The PDK used here is IHP SG13G2 with a modified .lib file: the timing, capacitance and power values were changed, while the .lef, .gds and wire RC files are unchanged. All results below are for the modified .lib, and differ from what the original PDK gives.

===== src/rtl/alu4_pkg.sv =====
// rtl/alu4_pkg.sv - opcodes, flag bit positions and buffer entry type for the ALU4 result stage
package alu4_pkg;

  localparam logic [1:0] OP_XOR = 2'b00;
  localparam logic [1:0] OP_AND = 2'b01;
  localparam logic [1:0] OP_OR  = 2'b10;
  localparam logic [1:0] OP_ADD = 2'b11;

  // Flag positions inside the {P,N,C,Z} nibble, MSB first
  localparam int FLAG_P = 3;
  localparam int FLAG_N = 2;
  localparam int FLAG_C = 1;
  localparam int FLAG_Z = 0;

  typedef struct packed {
    logic [3:0] res;
    logic [3:0] flags;
  } entry_t;

endpackage


===== src/rtl/alu4_flag_gen.sv =====
// rtl/alu4_flag_gen.sv - combinational N/C/Z flags, plus P when ALU4_PARITY_EN is defined
module alu4_flag_gen
  import alu4_pkg::*;
(
  input  logic [3:0] res,
  input  logic       cout,
  input  logic [1:0] op,
`ifdef ALU4_PARITY_EN
  output logic       p,
`endif
  output logic [2:0] nzc
);

  always_comb begin
    nzc         = '0;
    nzc[FLAG_N] = res[3];
    nzc[FLAG_C] = (op == OP_ADD) ? cout : 1'b0;
    nzc[FLAG_Z] = (res == 4'b0000);
  end

`ifdef ALU4_PARITY_EN
  assign p = ^res;
`endif

endmodule


===== src/rtl/alu4_result_stage.sv =====
// rtl/alu4_result_stage.sv - DEPTH-entry result buffer storing ALU results with flags
// Optional parity flag storage enabled by macro ALU4_PARITY_EN.
module alu4_result_stage
  import alu4_pkg::*;
#(
  parameter int DEPTH = 2
) (
  input  logic       clk,
  input  logic       rst_n,
  input  logic       in_valid,
  output logic       in_ready,
  input  logic [3:0] in_res,
  input  logic       in_cout,
  input  logic [1:0] in_op,
  output logic       out_valid,
  input  logic       out_ready,
  output logic [3:0] out_res,
  output logic [3:0] out_flags,
  output logic [2:0] count
);

  localparam int         PW      = $clog2(DEPTH);
  localparam logic [2:0] DEPTH_C = 3'(DEPTH);

  if (DEPTH != 2 && DEPTH != 4) begin : g_bad_depth
    $error("alu4_result_stage: DEPTH must be 2 or 4");
  end

  logic [PW-1:0] wr_ptr;
  logic [PW-1:0] rd_ptr;
  logic [3:0]    res_mem [DEPTH];
  logic [2:0]    nzc_mem [DEPTH];
  logic [2:0]    new_nzc;
  logic          push;
  logic          pop;
  entry_t        head;

`ifdef ALU4_PARITY_EN
  logic          p_mem   [DEPTH];
  logic          new_p;
`endif

  alu4_flag_gen u_flag_gen (
    .res  (in_res),
    .cout (in_cout),
    .op   (in_op),
`ifdef ALU4_PARITY_EN
    .p    (new_p),
`endif
    .nzc  (new_nzc)
  );

  // Handshakes depend only on registered occupancy, so out_ready never reaches in_ready
  assign in_ready  = (count < DEPTH_C);
  assign out_valid = (count != 3'd0);
  assign push      = in_valid && in_ready;
  assign pop       = out_valid && out_ready;

  always_ff @(posedge clk or negedge rst_n) begin
    if (!rst_n) begin
      wr_ptr <= '0;
      rd_ptr <= '0;
      count  <= 3'd0;
    end else begin
      if (push) wr_ptr <= wr_ptr + 1'b1;
      if (pop)  rd_ptr <= rd_ptr + 1'b1;
      case ({push, pop})
        2'b10:   count <= count + 3'd1;
        2'b01:   count <= count - 3'd1;
        default: count <= count;
      endcase
    end
  end

  // Payload storage needs no reset: the head is masked whenever the buffer is empty
  always_ff @(posedge clk) begin
    if (push) begin
      res_mem[wr_ptr] <= in_res;
      nzc_mem[wr_ptr] <= new_nzc;
`ifdef ALU4_PARITY_EN
      p_mem[wr_ptr]   <= new_p;
`endif
    end
  end

  always_comb begin
    head = '0;
    if (out_valid) begin
      head.res   = res_mem[rd_ptr];
`ifdef ALU4_PARITY_EN
      head.flags = {p_mem[rd_ptr], nzc_mem[rd_ptr]};
`else
      head.flags = {1'b0, nzc_mem[rd_ptr]};
`endif
    end
  end

  assign out_res   = head.res;
  assign out_flags = head.flags;

endmodule

===== config.mk =====
export PLATFORM = ihp-sg13g2
export DESIGN_NAME = alu4_result_stage
export DESIGN_NICKNAME = d
export VERILOG_FILES = /design/src/rtl/alu4_pkg.sv /design/src/rtl/alu4_flag_gen.sv /design/src/rtl/alu4_result_stage.sv
export SDC_FILE = /design/constraint.sdc
export NUM_CORES = 1
export LEC_CHECK = 0
export BUFFER_PORTS_ARGS = -buffer_cell sg13g2_buf_4
export CORE_MARGIN = 24
export CORE_UTILIZATION = 35
export DETAILED_ROUTE_END_ITERATION = 8
export GPL_TIMING_DRIVEN = 0
export LIB_FILES = /design/modified/sg13g2_stdcell_typ_1p20V_25C.lib
export PLACE_DENSITY_LB_ADDON = 0.05
export SYNTH_ARGS = -nofsm -noshare
export SYNTH_HDL_FRONTEND = slang
export SYNTH_HIERARCHICAL = 1
export SYNTH_SLANG_ARGS = --single-unit

===== constraint.sdc =====
create_clock -name clk -period 1.4 [get_ports clk]
set_input_delay 0.35 -clock clk [delete_from_list [all_inputs] [get_ports clk]]
set_output_delay 0.35 -clock clk [all_outputs]
set_load 0.01 [all_outputs]

===== ihp-sg13g2_excerpts/config.mk =====
# Excerpt of ihp-sg13g2/config.mk
# The design's config.mk overrides what is set with ?=.
export DONT_USE_CELLS += \
sg13g2_lgcp_1 \
sg13g2_sighold \
sg13g2_slgcp_1 \
sg13g2_dfrbp_2
export MIN_ROUTING_LAYER    ?= Metal2
export MAX_ROUTING_LAYER    ?= Metal5

===== ihp-sg13g2_excerpts/tech.lef =====
# Excerpt of ihp-sg13g2/lef/sg13g2_tech.lef
LAYER Metal2
  TYPE ROUTING ;
  DIRECTION VERTICAL ;
  PITCH 0.48 ;
  WIDTH 0.20 ;
END Metal2
LAYER Metal3
  TYPE ROUTING ;
  DIRECTION HORIZONTAL ;
  PITCH 0.42 ;
  WIDTH 0.20 ;
END Metal3
LAYER Metal4
  TYPE ROUTING ;
  DIRECTION VERTICAL ;
  PITCH 0.48 ;
  WIDTH 0.20 ;
END Metal4
LAYER Metal5
  TYPE ROUTING ;
  DIRECTION HORIZONTAL ;
  PITCH 0.42 ;
  WIDTH 0.20 ;
END Metal5
# Excerpt of ihp-sg13g2/lef/sg13g2_stdcell.lef
SITE CoreSite
  CLASS CORE ;
  SIZE 0.48 BY 3.78 ;
END CoreSite

===== ihp-sg13g2_excerpts/setRC.tcl =====
# Excerpt of ihp-sg13g2/setRC.tcl
# Resistance in kohm and capacitance in pF, per um of wire. Final timing uses extracted values instead.
set_layer_rc -layer Metal2 -resistance 2.53519E-03 -capacitance 1.69121E-04
set_layer_rc -layer Metal3 -resistance 1.54329E-03 -capacitance 1.82832E-04
set_layer_rc -layer Metal4 -resistance 6.31424E-04 -capacitance 1.66454E-04
set_layer_rc -layer Metal5 -resistance 6.84051E-04 -capacitance 8.57431E-05
set_wire_rc -signal -resistance 2.07259E-03 -capacitance 1.73072E-04
set_wire_rc -clock -resistance 2.48603E-03 -capacitance 1.44812E-04

===== ihp-sg13g2_excerpts/modified/cells.lib =====
/* modified .lib: these are not the original PDK's values */
/* An excerpt, not the whole library; the values are the modified ones that the flow read. Cells:
   for some kinds of gate, the type with the most instances after synthesis (run 1). Some cells of
   the worst setup path after layout (run 1) are included. Delay tables are given for some arcs of
   that path, cut to the rows and columns near its slews and loads. Further tables are examples,
   with their first few index points only. Everything else is left out. */
/* /design/modified/sg13g2_stdcell_typ_1p20V_25C.lib (modified) */
library (sg13g2_stdcell_typ_1p20V_25C) {
  delay_model : table_lookup;
  capacitive_load_unit (1,pf);
  leakage_power_unit : "1pW";
  time_unit : "1ns";
  voltage_unit : "1V";
  nom_voltage : 1.2;
  power_lut_template (POWER_7x7ds1) {
    variable_1 : input_transition_time;
    variable_2 : total_output_net_capacitance;
  }
  lu_table_template (TIMING_DELAY_7x7ds1) {
    variable_1 : input_net_transition;
    variable_2 : total_output_net_capacitance;
  }
  power_lut_template (passive_POWER_7x1ds1) {
    variable_1 : input_transition_time;
  }
  cell (sg13g2_a21oi_1) {
    area : 9.072;
    cell_leakage_power : 208.348;
    pin (Y) {
      direction : "output";
      function : "!((A1*A2)+B1)";
    }
    pin (A1) {
      direction : "input";
      capacitance : 0.00319476;
    }
    pin (A2) {
      direction : "input";
      capacitance : 0.00323246;
    }
    pin (B1) {
      direction : "input";
      capacitance : 0.00305099;
    }
  }
  cell (sg13g2_a21oi_2) {
    area : 14.5152;
    pin (Y) {
      direction : "output";
      function : "!((A1*A2)+B1)";
      timing () {
        related_pin : "A2";
        timing_sense : negative_unate;
        timing_type : combinational;
        cell_rise (TIMING_DELAY_7x7ds1) {
          index_1 ("0.0186, 0.0966, 0.174, 0.3294");
          index_2 ("0.001, 0.0468, 0.078");
          values ( \
            "0.0504854, 0.183866, 0.273292", \
            "0.0777631, 0.216667, 0.30622", \
            "0.0935897, 0.244224, 0.334692", \
            "0.113893, 0.292901, 0.38906" \
          );
        }
      }
    }
    pin (A1) {
      direction : "input";
      capacitance : 0.00616182;
    }
    pin (A2) {
      direction : "input";
      capacitance : 0.0064451;
    }
    pin (B1) {
      direction : "input";
      capacitance : 0.00597852;
    }
  }
  cell (sg13g2_and3_1) {
    area : 12.7008;
    cell_leakage_power : 249.325;
    pin (X) {
      direction : "output";
      function : "(A*B*C)";
      timing () {
        related_pin : "A";
        timing_sense : positive_unate;
        timing_type : combinational;
        cell_rise (TIMING_DELAY_7x7ds1) {
          index_1 ("0.0186, 0.0966, 0.174");
          index_2 ("0.001, 0.0234, 0.039");
          values ( \
            "0.127659, 0.235021, 0.297449", \
            "0.172814, 0.280902, 0.343738", \
            "0.205686, 0.315953, 0.37882" \
          );
        }
      }
    }
    pin (A) {
      direction : "input";
      capacitance : 0.00372751;
    }
    pin (B) {
      direction : "input";
      capacitance : 0.00369618;
    }
    pin (C) {
      direction : "input";
      capacitance : 0.00370805;
    }
  }
  cell (sg13g2_buf_1) {
    area : 7.2576;
    cell_leakage_power : 137.896;
    pin (X) {
      direction : "output";
      function : "A";
      timing () {
        related_pin : "A";
        timing_sense : positive_unate;
        timing_type : combinational;
        cell_fall (TIMING_DELAY_7x7ds1) {
          index_1 ("0.0186, 0.0966");
          index_2 ("0.001, 0.0234");
          values ( \
            "0.0458475, 0.0938652", \
            "0.0743687, 0.123658" \
          );
        }
      }
    }
    pin (A) {
      direction : "input";
      capacitance : 0.00285187;
    }
  }
  cell (sg13g2_buf_4) {
    area : 14.5152;
    pin (X) {
      direction : "output";
      function : "A";
      timing () {
        related_pin : "A";
        timing_sense : positive_unate;
        timing_type : combinational;
        cell_fall (TIMING_DELAY_7x7ds1) {
          index_1 ("0.0186, 0.0966");
          index_2 ("0.001, 0.0936");
          values ( \
            "0.0543268, 0.110182", \
            "0.0868652, 0.143598" \
          );
        }
      }
    }
    pin (A) {
      direction : "input";
      capacitance : 0.00466471;
    }
  }
  cell (sg13g2_dfrbpq_1) {
    area : 48.9888;
    cell_leakage_power : 1169.08;
    pin (Q) {
      direction : "output";
      function : "IQ";
    }
    pin (CLK) {
      direction : "input";
      capacitance : 0.00415452;
      internal_power () {
        rise_power (passive_POWER_7x1ds1) {
          index_1 ("0.0186, 0.0966, 0.174");
          values ( \
            "0.0102735, 0.00991427, 0.00993882" \
          );
        }
      }
    }
    pin (D) {
      direction : "input";
      capacitance : 0.00212943;
    }
    pin (RESET_B) {
      direction : "input";
      capacitance : 0.00762999;
    }
    ff (IQ,IQN) {
      clear : "RESET_B'";
      clocked_on : "CLK";
      next_state : "D";
    }
  }
  cell (sg13g2_dfrbpq_2) {
    area : 50.8032;
    pin (Q) {
      direction : "output";
      function : "IQ";
      timing () {
        related_pin : "CLK";
        timing_sense : non_unate;
        timing_type : rising_edge;
        cell_fall (TIMING_DELAY_7x7ds1) {
          index_1 ("0.0186, 0.0966, 0.174");
          index_2 ("0.001, 0.0468, 0.078");
          values ( \
            "0.195151, 0.268128, 0.309147", \
            "0.239116, 0.312009, 0.353072", \
            "0.268735, 0.341621, 0.382689" \
          );
        }
      }
    }
    pin (CLK) {
      direction : "input";
      capacitance : 0.00416859;
    }
    pin (D) {
      direction : "input";
      capacitance : 0.00213492;
    }
    pin (RESET_B) {
      direction : "input";
      capacitance : 0.00769608;
    }
    ff (IQ,IQN) {
      clear : "RESET_B'";
      clocked_on : "CLK";
      next_state : "D";
    }
  }
  cell (sg13g2_inv_1) {
    area : 5.4432;
    cell_leakage_power : 134.197;
    pin (Y) {
      direction : "output";
      function : "!(A)";
      timing () {
        related_pin : "A";
        timing_sense : negative_unate;
        timing_type : combinational;
        cell_rise (TIMING_DELAY_7x7ds1) {
          index_1 ("0.0186, 0.0966");
          index_2 ("0.001, 0.0234, 0.039");
          values ( \
            "0.0263228, 0.108668, 0.164015", \
            "0.0509868, 0.163045, 0.220598" \
          );
        }
      }
    }
    pin (A) {
      direction : "input";
      capacitance : 0.00369901;
    }
  }
  cell (sg13g2_mux2_1) {
    area : 18.144;
    cell_leakage_power : 307.924;
    pin (X) {
      direction : "output";
      function : "(!S*A0)+(S*A1)";
      timing () {
        related_pin : "A0";
        timing_sense : positive_unate;
        timing_type : combinational;
        cell_rise (TIMING_DELAY_7x7ds1) {
          index_1 ("0.0186, 0.0966");
          index_2 ("0.001, 0.0234, 0.039");
          values ( \
            "0.0738744, 0.139909, 0.181417", \
            "0.107082, 0.173428, 0.215026" \
          );
        }
      }
      internal_power () {
        related_pin : "S";
        rise_power (POWER_7x7ds1) {
          index_1 ("0.0186, 0.0966");
          index_2 ("0.001, 0.0234, 0.039");
          values ( \
            "0.00599067, 0.00624186, 0.00626001", \
            "0.00593038, 0.00616884, 0.00620739" \
          );
        }
      }
    }
    pin (A0) {
      direction : "input";
      capacitance : 0.00350349;
    }
    pin (A1) {
      direction : "input";
      capacitance : 0.00363461;
    }
    pin (S) {
      direction : "input";
      capacitance : 0.00636339;
    }
  }
  cell (sg13g2_nand2b_1) {
    area : 9.072;
    cell_leakage_power : 174.92;
    pin (Y) {
      direction : "output";
      function : "!(!A_N*B)";
      timing () {
        related_pin : "A_N";
        timing_sense : positive_unate;
        timing_type : combinational;
        cell_fall (TIMING_DELAY_7x7ds1) {
          index_1 ("0.0186, 0.0966, 0.174");
          index_2 ("0.001, 0.0234");
          values ( \
            "0.0914694, 0.231682", \
            "0.138493, 0.279571", \
            "0.167666, 0.309178" \
          );
        }
      }
      internal_power () {
        related_pin : "B";
        rise_power (POWER_7x7ds1) {
          index_1 ("0.0186, 0.0966");
          index_2 ("0.001, 0.0234");
          values ( \
            "0.00242413, 0.0026058", \
            "0.00225247, 0.00244929" \
          );
        }
      }
    }
    pin (A_N) {
      direction : "input";
      capacitance : 0.00228702;
    }
    pin (B) {
      direction : "input";
      capacitance : 0.00308588;
    }
  }
  cell (sg13g2_nor2b_1) {
    area : 9.072;
    cell_leakage_power : 166.73;
    pin (Y) {
      direction : "output";
      function : "!(A+!B_N)";
      timing () {
        related_pin : "A";
        timing_sense : negative_unate;
        timing_type : combinational;
        cell_rise (TIMING_DELAY_7x7ds1) {
          index_1 ("0.0186, 0.0966, 0.174");
          index_2 ("0.001, 0.0234, 0.039");
          values ( \
            "0.0271979, 0.129428, 0.198857", \
            "0.0448557, 0.156587, 0.226105", \
            "0.0543746, 0.182338, 0.252952" \
          );
        }
      }
    }
    pin (A) {
      direction : "input";
      capacitance : 0.00312812;
    }
    pin (B_N) {
      direction : "input";
      capacitance : 0.00242455;
    }
  }
  cell (sg13g2_o21ai_1) {
    area : 9.072;
    cell_leakage_power : 193.759;
    pin (Y) {
      direction : "output";
      function : "!((A1+A2)*B1)";
      timing () {
        related_pin : "A1";
        timing_sense : negative_unate;
        timing_type : combinational;
        cell_rise (TIMING_DELAY_7x7ds1) {
          index_1 ("0.0186, 0.0966");
          index_2 ("0.001, 0.0234");
          values ( \
            "0.0668415, 0.223627", \
            "0.0953483, 0.256032" \
          );
        }
      }
    }
    pin (A1) {
      direction : "input";
      capacitance : 0.00384357;
    }
    pin (A2) {
      direction : "input";
      capacitance : 0.00380828;
    }
    pin (B1) {
      direction : "input";
      capacitance : 0.00365898;
    }
  }
  cell (sg13g2_or2_2) {
    area : 10.8864;
    cell_leakage_power : 294.208;
    pin (X) {
      direction : "output";
      function : "(A+B)";
      timing () {
        related_pin : "A";
        timing_sense : positive_unate;
        timing_type : combinational;
        cell_rise (TIMING_DELAY_7x7ds1) {
          index_1 ("0.0186, 0.0966, 0.174");
          index_2 ("0.001, 0.0468, 0.078");
          values ( \
            "0.0519304, 0.107786, 0.141836", \
            "0.0843352, 0.14079, 0.174827", \
            "0.106472, 0.164598, 0.198579" \
          );
        }
      }
    }
    pin (A) {
      direction : "input";
      capacitance : 0.00365957;
    }
    pin (B) {
      direction : "input";
      capacitance : 0.00340261;
    }
  }
  cell (sg13g2_tiehi) {
    area : 7.2576;
    cell_leakage_power : 100.454;
    pin (L_HI) {
      direction : "output";
      function : "1";
    }
  }
  cell (sg13g2_xnor2_1) {
    area : 14.5152;
    cell_leakage_power : 504.447;
    pin (Y) {
      direction : "output";
      function : "!(A^B)";
      timing () {
        related_pin : "A";
        timing_sense : non_unate;
        timing_type : combinational;
        cell_rise (TIMING_DELAY_7x7ds1) {
          index_1 ("0.0186, 0.0966, 0.174");
          index_2 ("0.001, 0.0234");
          values ( \
            "0.0647314, 0.221834", \
            "0.097506, 0.260114", \
            "0.117866, 0.293177" \
          );
        }
      }
    }
    pin (A) {
      direction : "input";
      capacitance : 0.00640884;
    }
    pin (B) {
      direction : "input";
      capacitance : 0.00580067;
    }
  }
}

# results with the modified .lib
### Cells and area after synthesis (run 1), for the excerpt's cell types

Cells by type
* dfrbpq_1: number 19, area 930.8 sq um
* mux2_1: number 14, area 254.0 sq um
* nand2b_1: number 10, area 90.7 sq um
* a21oi_1: number 7, area 63.5 sq um
* inv_1: number 4, area 21.8 sq um
* buf_1: number 3, area 21.8 sq um
* buf_4: number 2, area 29.0 sq um
* xnor2_1: number 2, area 29.0 sq um
* and3_1: number 2, area 25.4 sq um
* nor2b_1: number 2, area 18.1 sq um
* o21ai_1: number 2, area 18.1 sq um
* or2_2: number 1, area 10.9 sq um
* tiehi: number 1, area 7.3 sq um
* other types (9): number 17, area 161.4 sq um
* all cells: number 86, area 1681.9 sq um

### Slew, load and delay along the final worst setup path (run 1)

Extracted parasitics: loads include the wires, and delays are computed at the effective capacitance, not at the whole load.

* path type: register to output
* clock arrival at the launching flip-flop: 0.1855 ns

Arc by arc
* dfrbpq_2: pins CLK to Q, transitions rise to fall, wire delay to the input 0.0000 ns, slew at the input 0.0674 ns, fanout 3, load 0.0114 pF, arc delay 0.2392 ns, arrival at the output 0.4246 ns
* buf_1: pins A to X, transitions fall to fall, wire delay to the input 0.0001 ns, slew at the input 0.0362 ns, fanout 3, load 0.0147 pF, arc delay 0.0818 ns, arrival at the output 0.5065 ns
* buf_4: pins A to X, transitions fall to fall, wire delay to the input 0.0001 ns, slew at the input 0.0470 ns, fanout 8, load 0.0511 pF, arc delay 0.0962 ns, arrival at the output 0.6028 ns
* nand2b_1: pins A_N to Y, transitions fall to fall, wire delay to the input 0.0007 ns, slew at the input 0.0461 ns, fanout 1, load 0.0090 pF, arc delay 0.1580 ns, arrival at the output 0.7615 ns
* a21oi_2: pins A2 to Y, transitions fall to rise, wire delay to the input 0.0001 ns, slew at the input 0.0973 ns, fanout 1, load 0.0079 pF, arc delay 0.0989 ns, arrival at the output 0.8605 ns
* buf_4: pins A to X, transitions rise to rise, wire delay to the input 0.0001 ns, slew at the input 0.0739 ns, fanout 1, load 0.0133 pF, arc delay 0.0961 ns, arrival at the output 0.9568 ns

* arrival time: 0.9570 ns
* data required time: 1.0500 ns
* path slack: 0.0930 ns

# results with the modified .lib
==> impl_metrics.yaml, run 1 <==
global_route:
  overflow: 0
  grt_pass1_wl_mm: 4.89
  grt_max_degree: 9
  antenna_found_initial: 0
  track_usage_pct: 3.34
  grt_pass1_vias: 775
setup_path:
  reg2reg_setup_slack_ns: 0.32
  crit_family: "buffers and inverters"
  start_kind: "flip-flop"
  cp_num_buf_inv: 3
  slowest_stage: "dfrbpq_2"
  critPathCaptureType: "primary output"
  r2r-end: "res_mem[1][2]$_DFFE_PP_"
  cp-startpoint: "rd_ptr$_DFFE_PN0P_"
  worst-r2r-cell-count: 5
  worstPathMaxFanout: 8
  critPathKind: "reg2out"
  cp_cell_sequence: "buf_1, buf_4, nand2b_1, a21oi_2, buf_4"
  crit_top_cell: "buf_4"
  r2r_start: "count[2]$_DFFE_PN0P_"
  cpPeakStageDelay_ns: 0.24
  cp_data_required_time_ns: 1.05
  critPathArrivalTime_ns: 0.96
timing:
  skew_ns: 0.00322
  maxSlewHeadroom_pct: 93.0
  setup_tns_ns: 0
  holdWs_ns: 0.353
  setup_viol: 0
  finalCritPeriodShare_pct: 93.4
  worstMarginPinSlew_ns: 0.177
  hold_viol: 0
  drv_slew: 0
  fin_crit_ns: 1.31
  max_freq_mhz: 765
  rsz0062_at_grt: "no"
  drv_fanout: 0
power:
  p_switching_uw: 624
  p_total_mw: 2.14
  p_comb_share_pct: 37.2
  irDropWorstVdd_mv: 4.32
  power-per-cell-area_mw_per_mm2: 977
  switching_share_pct: 29.1
  p_seq_share_pct: 51.0
  clkPwrFrac_pct: 11.8
  p_int_mw: 1.52
  leakage_nw: 263
route:
  drt_pre_antenna_iters: 4
  drtAntennaViolNets: 0
  postRouteWirelength_mm: 3.11
  vias: 658
  viasPerCell: 5.06
  drc: 0
  drtIter0Drc: 28
  wl_per_cell_um: 23.9
logic_synthesis:
  synth_top_area_share_pct: 55.3
  syn-instance-count: 86
  synth.ff_latch_count: 19
  syn_avg_cell_area_um2: 19.6
  yosysSeqAreaShare_pct: 55.3
  synth-simple-area-share_pct: 15.0
  synth_comb_area_leader: "multiplexers"
  yosysWarningCount: 4
  syn_area_mm2: 0.00168
  synthMuxAreaShare_pct: 15.1
  synth_cell_type_count: 22
  synth_area_leaders: "dfrbpq_1 (55%), mux2_1 (15%), nand2b_1 (5.4%)"
  synth_compound_area_share_pct: 6.14
  synthXorXnorAreaFrac_pct: 2.59
  yosysTopAreaCell: "dfrbpq_1"
cts:
  cts_hold_buffers: 0
  root_buffer: "buf_2"
  clock_latency_ns: 0.19
  htreeDepth: 2
  cts_buffer_depth: 2
  cts.sinks: 19
  clkTransAtPathRegs_ns: 0.07
  cts_tree: "built"
  cts_buffers: 5
finish:
  mostFrequentLayoutCells: "buf_4 (26), dfrbpq_1 (17), mux2_1 (14), tiehi (14), nand2b_1 (10)"
  final_cells: 130
  fill_cells: 262
  final_common_cell: "buf_4"
  nNetsFinal: 142
  n_antenna_cell: 0
  final_layout_size_suffix_gt1_share_pct: 28.5
  areaGrowthSynthToFinish_pct: 30.4
  design_area_mm2: 0.00219
outcome:
  status: "complete, no violations"
die:
  coreArea_mm2: 0.00444
  io-pin-count: 24
  die_w_um: 117
  die-area_mm2: 0.0138
  start_util_pct: 37.9
  num_rows: 17
  dieHeight_um: 117
  nWellTaps: 0
hold_path:
  hp-class: "in2reg"
  worstHoldEndpoint: "res_mem[1][0]$_DFFE_PP_"
  hp-start: "in_res[0]"
  min_path_cells: 2
placement:
  place_area_mm2: 0.00211
  place_inst: 123
  placement.io_buffers: 22
  gp_congestion: 0.494
  hpwlAfterDp_mm: 2.37
run:
  maxCapViolCount: 0
[per-layer routing]
layer   vias to the layer above  track usage, %  routed length (µm)
Metal1                      371               -                   -
Metal5                        -               0                   0
Metal3                        2            5.55                1380
Metal2                      285            8.08                1700
Metal4                        0               0                  23
[cell type report]
| cell class | instances | area, µm² | area share (%) |
|---|---|---|---|
| Sequential cell | 19 | 934 | 42.6 |
| Buffer | 5 | 50.8 | 2.32 |
| Multi-Input combinational cell | 55 | 659 | 30.0 |
| Timing Repair Buffer | 25 | 348 | 15.9 |
| Inverter | 5 | 32.7 | 1.49 |
| Tie cell | 15 | 109 | 4.96 |
| Clock buffer | 6 | 59.9 | 2.73 |
[Yosys cell counts]
library cell and instances:
dfrbpq_1 19, mux2_1 14, nand2b_1 10, nand2_1 8, a21oi_1 7, inv_1 4
buf_1 3, a22oi_1 2, and3_1 2, buf_4 2, nor2b_1 2, o21ai_1 2
xnor2_1 2, inv_4 1, nand3b_1 1, nor3_1 1, nor3_2 1, nor4_1 1
or2_2 1, tiehi 1, tielo 1, xor2_1 1
[worst max-delay path by stage]
stage,endpoint,cells past startpoint
after detailed placement,out_flags[1],5
final,out_flags[2],5
after floorplan,nzc_mem[1][1]$_DFFE_PP_,5
after global placement,out_flags[0],4
after CTS,out_flags[2],5
after global routing,out_flags[1],4
[worst reg2reg max path: stages (launching register included)]
cell      delay, ns
dfrbpq_1       0.29
or2_2          0.15
inv_4          0.05
and3_1         0.18
buf_4          0.12
mux2_1         0.16
[sequential cells by signal, summed over array words and instances, names as in the netlist]
signal	flops
nzc_mem	6
count	3
rd_ptr	1
res_mem	8
wr_ptr	1
[cell families (layout without fill, tap and decap cells)]
logic type / count (synthesis) / in the layout
and+or+nand+nor: 27 / 27
xor gates and xnor gates: 3 / 3
muxes: 14 / 14
buffers and inverters: 10 / 41
AOI/OAI and AO/OA: 11 / 11
DFF: 19 / 19
other: 2 / 15
[what timing repair did]
| action | 4_1_cts | 5_1_grt |
|---|---|---|
| setup buffers | 0 | 1 |
| resized for setup | 2 | 3 |
| setup endpoints to repair | 5 | 4 |
[stage by stage]
stage                     utilization, %  setup slack, ns
after detailed placement            47.5            0.163
after CTS                           48.9           0.0109
after global placement              47.2            0.214
after global routing                49.4         0.000137
after floorplan                        -            0.377
final                               49.4           0.0930
[power by group through the flow]
stage                     Combinational (mW)  Sequential [mW]  Clock, mW
after global routing                   0.881             1.11      0.278
after detailed placement               0.780             1.11          0
after floorplan                        0.449             1.08          0
final                                  0.798             1.09      0.254
after CTS                              0.792             1.10      0.258
after global placement                 0.760             1.11          0
Power figures use the tool's default switching activity.
==> run 2, diff against run 1 <==
Settings changed: CORE_AREA from default to 24 24 87 90, CORE_MARGIN 24 to default, CORE_UTILIZATION 35 to default, DIE_AREA from default to 0 0 111 114, REMOVE_ABC_BUFFERS from default to 1.
# results with the modified .lib
==> run 2 against run 1 <==
Clock skew rose by 0.0019 ns. Worst hold slack improved by 0.011 ns. Non-clock buffer count fell by 5. Combinational power fell by 7.6%. Highest routed layer unchanged. Clock power fell by 7%. Maximum frequency rose by 3.2%. Sequential share of layout area rose by 1.0 points.
==> impl_metrics.yaml, run 2 (synthesized netlist as in run 1, its figures left out) <==
die:
  nWellTaps: 0
  io-pin-count: 24
  coreArea_mm2: 0.00380
  die-area_mm2: 0.0127
  die_w_um: 111
  start_util_pct: 44.2
  num_rows: 16
  dieHeight_um: 114
route:
  route.metal3.wl_mm: 1.23
  drtAntennaViolNets: 0
  viasPerCell: 5.28
  postRouteWirelength_mm: 2.93
  topRoutingLayerUsed: "Metal4"
  vias: 660
  drc: 0
  drtIter0Drc: 26
  wl_metal4_um: 12
  drt_pre_antenna_iters: 4
  wl_per_cell_um: 23.4
  wl_metal2_mm: 1.69
timing:
  rsz0062_at_grt: "no"
  skew_ns: 0.00514
  maxSlewHeadroom_pct: 85.9
  fin_crit_ns: 1.27
  drv_slew: 0
  worstMarginPinSlew_ns: 0.355
  finalCritPeriodShare_pct: 90.4
  hold_viol: 0
  holdWs_ns: 0.364
  setup_viol: 0
  drv_fanout: 0
  max_freq_mhz: 790
finish:
  top_register: "res_mem"
  fin_util_pct: 56.2
  mostFrequentLayoutCells: "buf_4 (24), dfrbpq_1 (18), mux2_1 (14), tiehi (14), nand2b_1 (10)"
  largest_register_ffs: 8
  n_antenna_cell: 0
  final_common_cell: "buf_4"
  nNetsFinal: 137
  areaGrowthSynthToFinish_pct: 27.1
  reg.largest.list: "res_mem x8, nzc_mem x6, count x3"
  final_layout_size_suffix_gt1_share_pct: 27.2
  final_cells: 125
global_route:
  track_usage_pct: 3.41
  antenna_found_initial: 0
  overflow: 0
  grt_pass1_vias: 714
  grt_pass1_wl_mm: 4.51
  grt_max_degree: 9
placement:
  hpwlAfterDp_mm: 2.34
  place_inst: 119
  gp_congestion: 0.495
  placement.io_buffers: 22
run:
  maxCapViolCount: 0
cts:
  root_buffer: "buf_2"
  cts_hold_buffers: 0
  htreeDepth: 2
  clock_latency_ns: 0.17
  clkTransAtPathRegs_ns: 0.06
  cts_tree: "built"
  cts.sinks: 19
  cts_buffers: 5
  cts_buffer_depth: 2
hold_path:
  worstHoldEndpoint: "res_mem[1][2]$_DFFE_PP_"
  min_path_cells: 2
  hp-class: "in2reg"
  hp-start: "in_res[2]"
setup_path:
  critPathKind: "reg2out"
  worstPathMaxFanout: 8
  reg2reg_setup_slack_ns: 0.15
  critPathCaptureType: "primary output"
  critPathArrivalTime_ns: 0.92
  worst-r2r-cell-count: 4
  r2r-end: "res_mem[1][3]$_DFFE_PP_"
  cp_data_required_time_ns: 1.05
  r2r_start: "count[1]$_DFFE_PN0P_"
  start_kind: "flip-flop"
outcome:
  status: "complete, no violations"
power:
  leakage_nw: 203
  p_total_mw: 2.08
  irDropWorstVdd_mv: 3.54
  power-per-cell-area_mw_per_mm2: 972
-- run 2: per-stage QoR --
stage          instance area (µm²)  TNS [ns]  setup slack (ns)
3_5_place_dp                  2070    -0.782            -0.119
6_report                      2140         0             0.134
5_1_grt                       2140         0            0.0332
3_3_place_gp                  2040    -0.656            -0.101
4_1_cts                       2140         0            0.0149
2_1_floorplan                 1730         0             0.110
-- run 2: area by class of cell --
cell class	instances	area (µm²)
Timing Repair Buffer	25	350
Clock buffer	6	59.9
Inverter	5	32.7
Multi-Input combinational cell	55	653
Fill cell	207	1670
Tie cell	15	109
Sequential cell	19	933
-- run 2: repair_timing --
item | 4_1_cts | 5_1_grt
pin swaps | 1 | 0
setup buffers | 1 | 0
resized for setup | 0 | 2
gates cloned | 0 | 0
endpoints found under the setup margin | 7 | 4
-- run 2: metal layers --
| metal | GRT usage (%) | vias to the layer above |
|---|---|---|
| Metal1 | - | 363 |
| Metal2 | 8.91 | 291 |
| Metal3 | 5.23 | 6 |
| Metal4 | 0 | 0 |
| Metal5 | 0 | - |
-- run 2: worst max path at each step --
stage	start	endpoint	depth (start not counted)
global placement	count[2]$_DFFE_PN0P_	res_mem[0][0]$_DFFE_PP_	4
global route	count[1]$_DFFE_PN0P_	out_res[2]	4
finish	count[1]$_DFFE_PN0P_	out_flags[1]	4
detailed placement	count[1]$_DFFE_PN0P_	res_mem[0][0]$_DFFE_PP_	4
floorplan	count[1]$_DFFE_PN0P_	nzc_mem[0][0]$_DFFE_PP_	4
CTS	rd_ptr$_DFFE_PN0P_	out_flags[2]	5
-- run 2: worst max-delay path, cell delays in order, from the launching register on --
cell and delay, ns:
dfrbpq_1 0.32, nor3_2 0.07, buf_1 0.14, a21oi_1 0.11, buf_4 0.10
-- run 2: power by group --
group          switching [mW]  internal [mW]
sequential              0.118          0.988
combinational           0.324          0.413
clock                   0.143         0.0925
==> run 3, diff against run 2 <==
Clock period 1.4 ns to 1.2 ns, I/O delays scaled along.
# results with the modified .lib
==> run 3 against run 2 <==
Flip-flop and latch count stayed put. Die area stayed put. Critical path depth stayed put. Via count is 0.30% higher. Final cell count is 2.4% higher. Worst hold slack worse by 0.052 ns. Critical endpoint is now out_res[2]. Largest cell class unchanged.
==> impl_metrics.yaml, run 3 (synthesized netlist as in run 1, its figures left out) <==
run:
  maxCapViolCount: 0
finish:
  multi_input_area_um2: 670
  top_register: "res_mem"
  largest_register_ffs: 8
  nNetsFinal: 140
  fin_util_pct: 57.8
  final_common_cell: "buf_4"
  areaGrowthSynthToFinish_pct: 30.7
  final_layout_size_suffix_gt1_share_pct: 33.6
  mostFrequentLayoutCells: "buf_4 (24), dfrbpq_1 (15), mux2_1 (14), tiehi (14), nand2b_1 (10)"
  seq_area_um2: 938
  reg.largest.list: "res_mem x8, nzc_mem x6, count x3"
  n_antenna_cell: 0
  fill_cells: 203
cts:
  cts_tree: "built"
  htreeDepth: 2
  cts.sinks: 19
  clock_latency_ns: 0.17
  cts_buffer_depth: 2
  root_buffer: "buf_2"
  cts_hold_buffers: 0
  cts_buffers: 5
  clkTransAtPathRegs_ns: 0.06
timing:
  hold_viol: 0
  setup_viol: 0
  finalCritPeriodShare_pct: 94.4
  drv_fanout: 0
  rsz0062_at_grt: "yes"
  maxSlewHeadroom_pct: 92.1
  drv_slew: 0
  max_freq_mhz: 883
  fin_crit_ns: 1.13
  skew_ns: 0.00641
  worstMarginPinSlew_ns: 0.199
route:
  vias: 662
  drt_pre_antenna_iters: 2
  wl_per_cell_um: 23.3
  postRouteWirelength_mm: 2.98
  viasPerCell: 5.17
  drtIter0Drc: 31
  drtAntennaViolNets: 0
  drc: 0
die:
  nWellTaps: 0
  start_util_pct: 44.2
  dieHeight_um: 114
  die-area_mm2: 0.0127
  coreArea_mm2: 0.00380
  num_rows: 16
  io-pin-count: 24
  die_w_um: 111
global_route:
  grt_pass1_vias: 716
  grt_pass1_wl_mm: 4.53
  grt_max_degree: 9
  grtUsagemetal3_pct: 5.26
  track_usage_pct: 3.42
  use_metal2_pct: 8.91
  antenna_found_initial: 0
  use_metal4_pct: 0
  top_usage_layer: "Metal2"
  overflow: 0
setup_path:
  cp-endpoint: "out_res[2]"
  critPathKind: "reg2out"
  r2r-end: "res_mem[1][3]$_DFFE_PP_"
  start_kind: "flip-flop"
  cp_data_required_time_ns: 0.90
  worst-r2r-cell-count: 4
  r2r_start: "count[1]$_DFFE_PN0P_"
  cp-startpoint: "rd_ptr$_DFFE_PN0P_"
  critPathArrivalTime_ns: 0.83
  worstPathMaxFanout: 8
  reg2reg_setup_slack_ns: 0.08
  critPathCaptureType: "primary output"
power:
  power-per-cell-area_mw_per_mm2: 1140
  irDropWorstVdd_mv: 7.38
  switching_share_pct: 28.3
  leakage_nw: 198
  p_comb_share_pct: 37.3
  p_switching_uw: 709
  p_total_mw: 2.51
  clkPwrFrac_pct: 11.0
  p_seq_share_pct: 51.7
  p_int_mw: 1.80
placement:
  placement.io_buffers: 22
  gp_congestion: 0.495
  hpwlAfterDp_mm: 2.34
outcome:
  status: "complete, no violations"
hold_path:
  min_path_cells: 2
  hp-class: "in2reg"
-- run 3: how the worst min path moves through the flow --
stage | startpoint | end | slack [ns]
floorplan | wr_ptr$_DFFE_PN0P_ | wr_ptr$_DFFE_PN0P_ | 0.33
global placement | wr_ptr$_DFFE_PN0P_ | wr_ptr$_DFFE_PN0P_ | 0.35
detailed placement | res_mem[1][0]$_DFFE_PP_ | res_mem[1][0]$_DFFE_PP_ | 0.35
CTS | in_res[2] | res_mem[1][2]$_DFFE_PP_ | 0.31
global route | in_res[2] | res_mem[1][2]$_DFFE_PP_ | 0.30
finish | in_res[2] | res_mem[1][2]$_DFFE_PP_ | 0.31
-- run 3: cell type report --
type | instances | area share [%]
Inverter | 5 | 1.49
Clock buffer | 6 | 2.72
Sequential cell | 19 | 42.7
Multi-Input combinational cell | 55 | 30.4
Tie cell | 15 | 4.95
Timing Repair Buffer | 28 | 17.7
-- run 3: worst max-delay path, stage by stage (launching register included) --
cell and delay [ns]:
dfrbpq_2 0.26, buf_8 0.09, nand2b_1 0.13, a21oi_2 0.09, buf_4 0.09
-- run 3: through the flow --
step                      hold WS (ns)  setup slack [ns]  instances  setup TNS (ns)  instance area (µm²)
after global placement           0.345            -0.301        116           -2.30                 2040
after detailed placement         0.346            -0.319        119           -2.49                 2070
after floorplan                  0.333           -0.0902         94          -0.632                 1730
final                            0.312            0.0676        128               0                 2200
after CTS                        0.312           0.00719        125               0                 2150
after global routing             0.298          -0.00847        128        -0.00856                 2200
-- run 3: per-layer routing --
layer | wire, µm | share of wire, %
Metal2 | 1720 | 58
Metal3 | 1260 | 42
Metal4 | 3 | 0.10
Metal5 | 0 | 0
-- run 3: power by group through the flow --
stage / Sequential [mW] / Clock, mW / Combinational, mW
final: 1.29 / 0.277 / 0.934
after global routing: 1.32 / 0.305 / 1.03
after CTS: 1.30 / 0.282 / 0.891
after detailed placement: 1.28 / 0 / 0.892
after global placement: 1.32 / 0 / 0.820
after floorplan: 1.28 / 0 / 0.478
-- run 3: what timing repair did --
action / CTS / global route
setup endpoints to repair: 22 / 8
gates resized for setup: 6 / 6
setup buffers: 1 / 3
pin swaps: 1 / 3
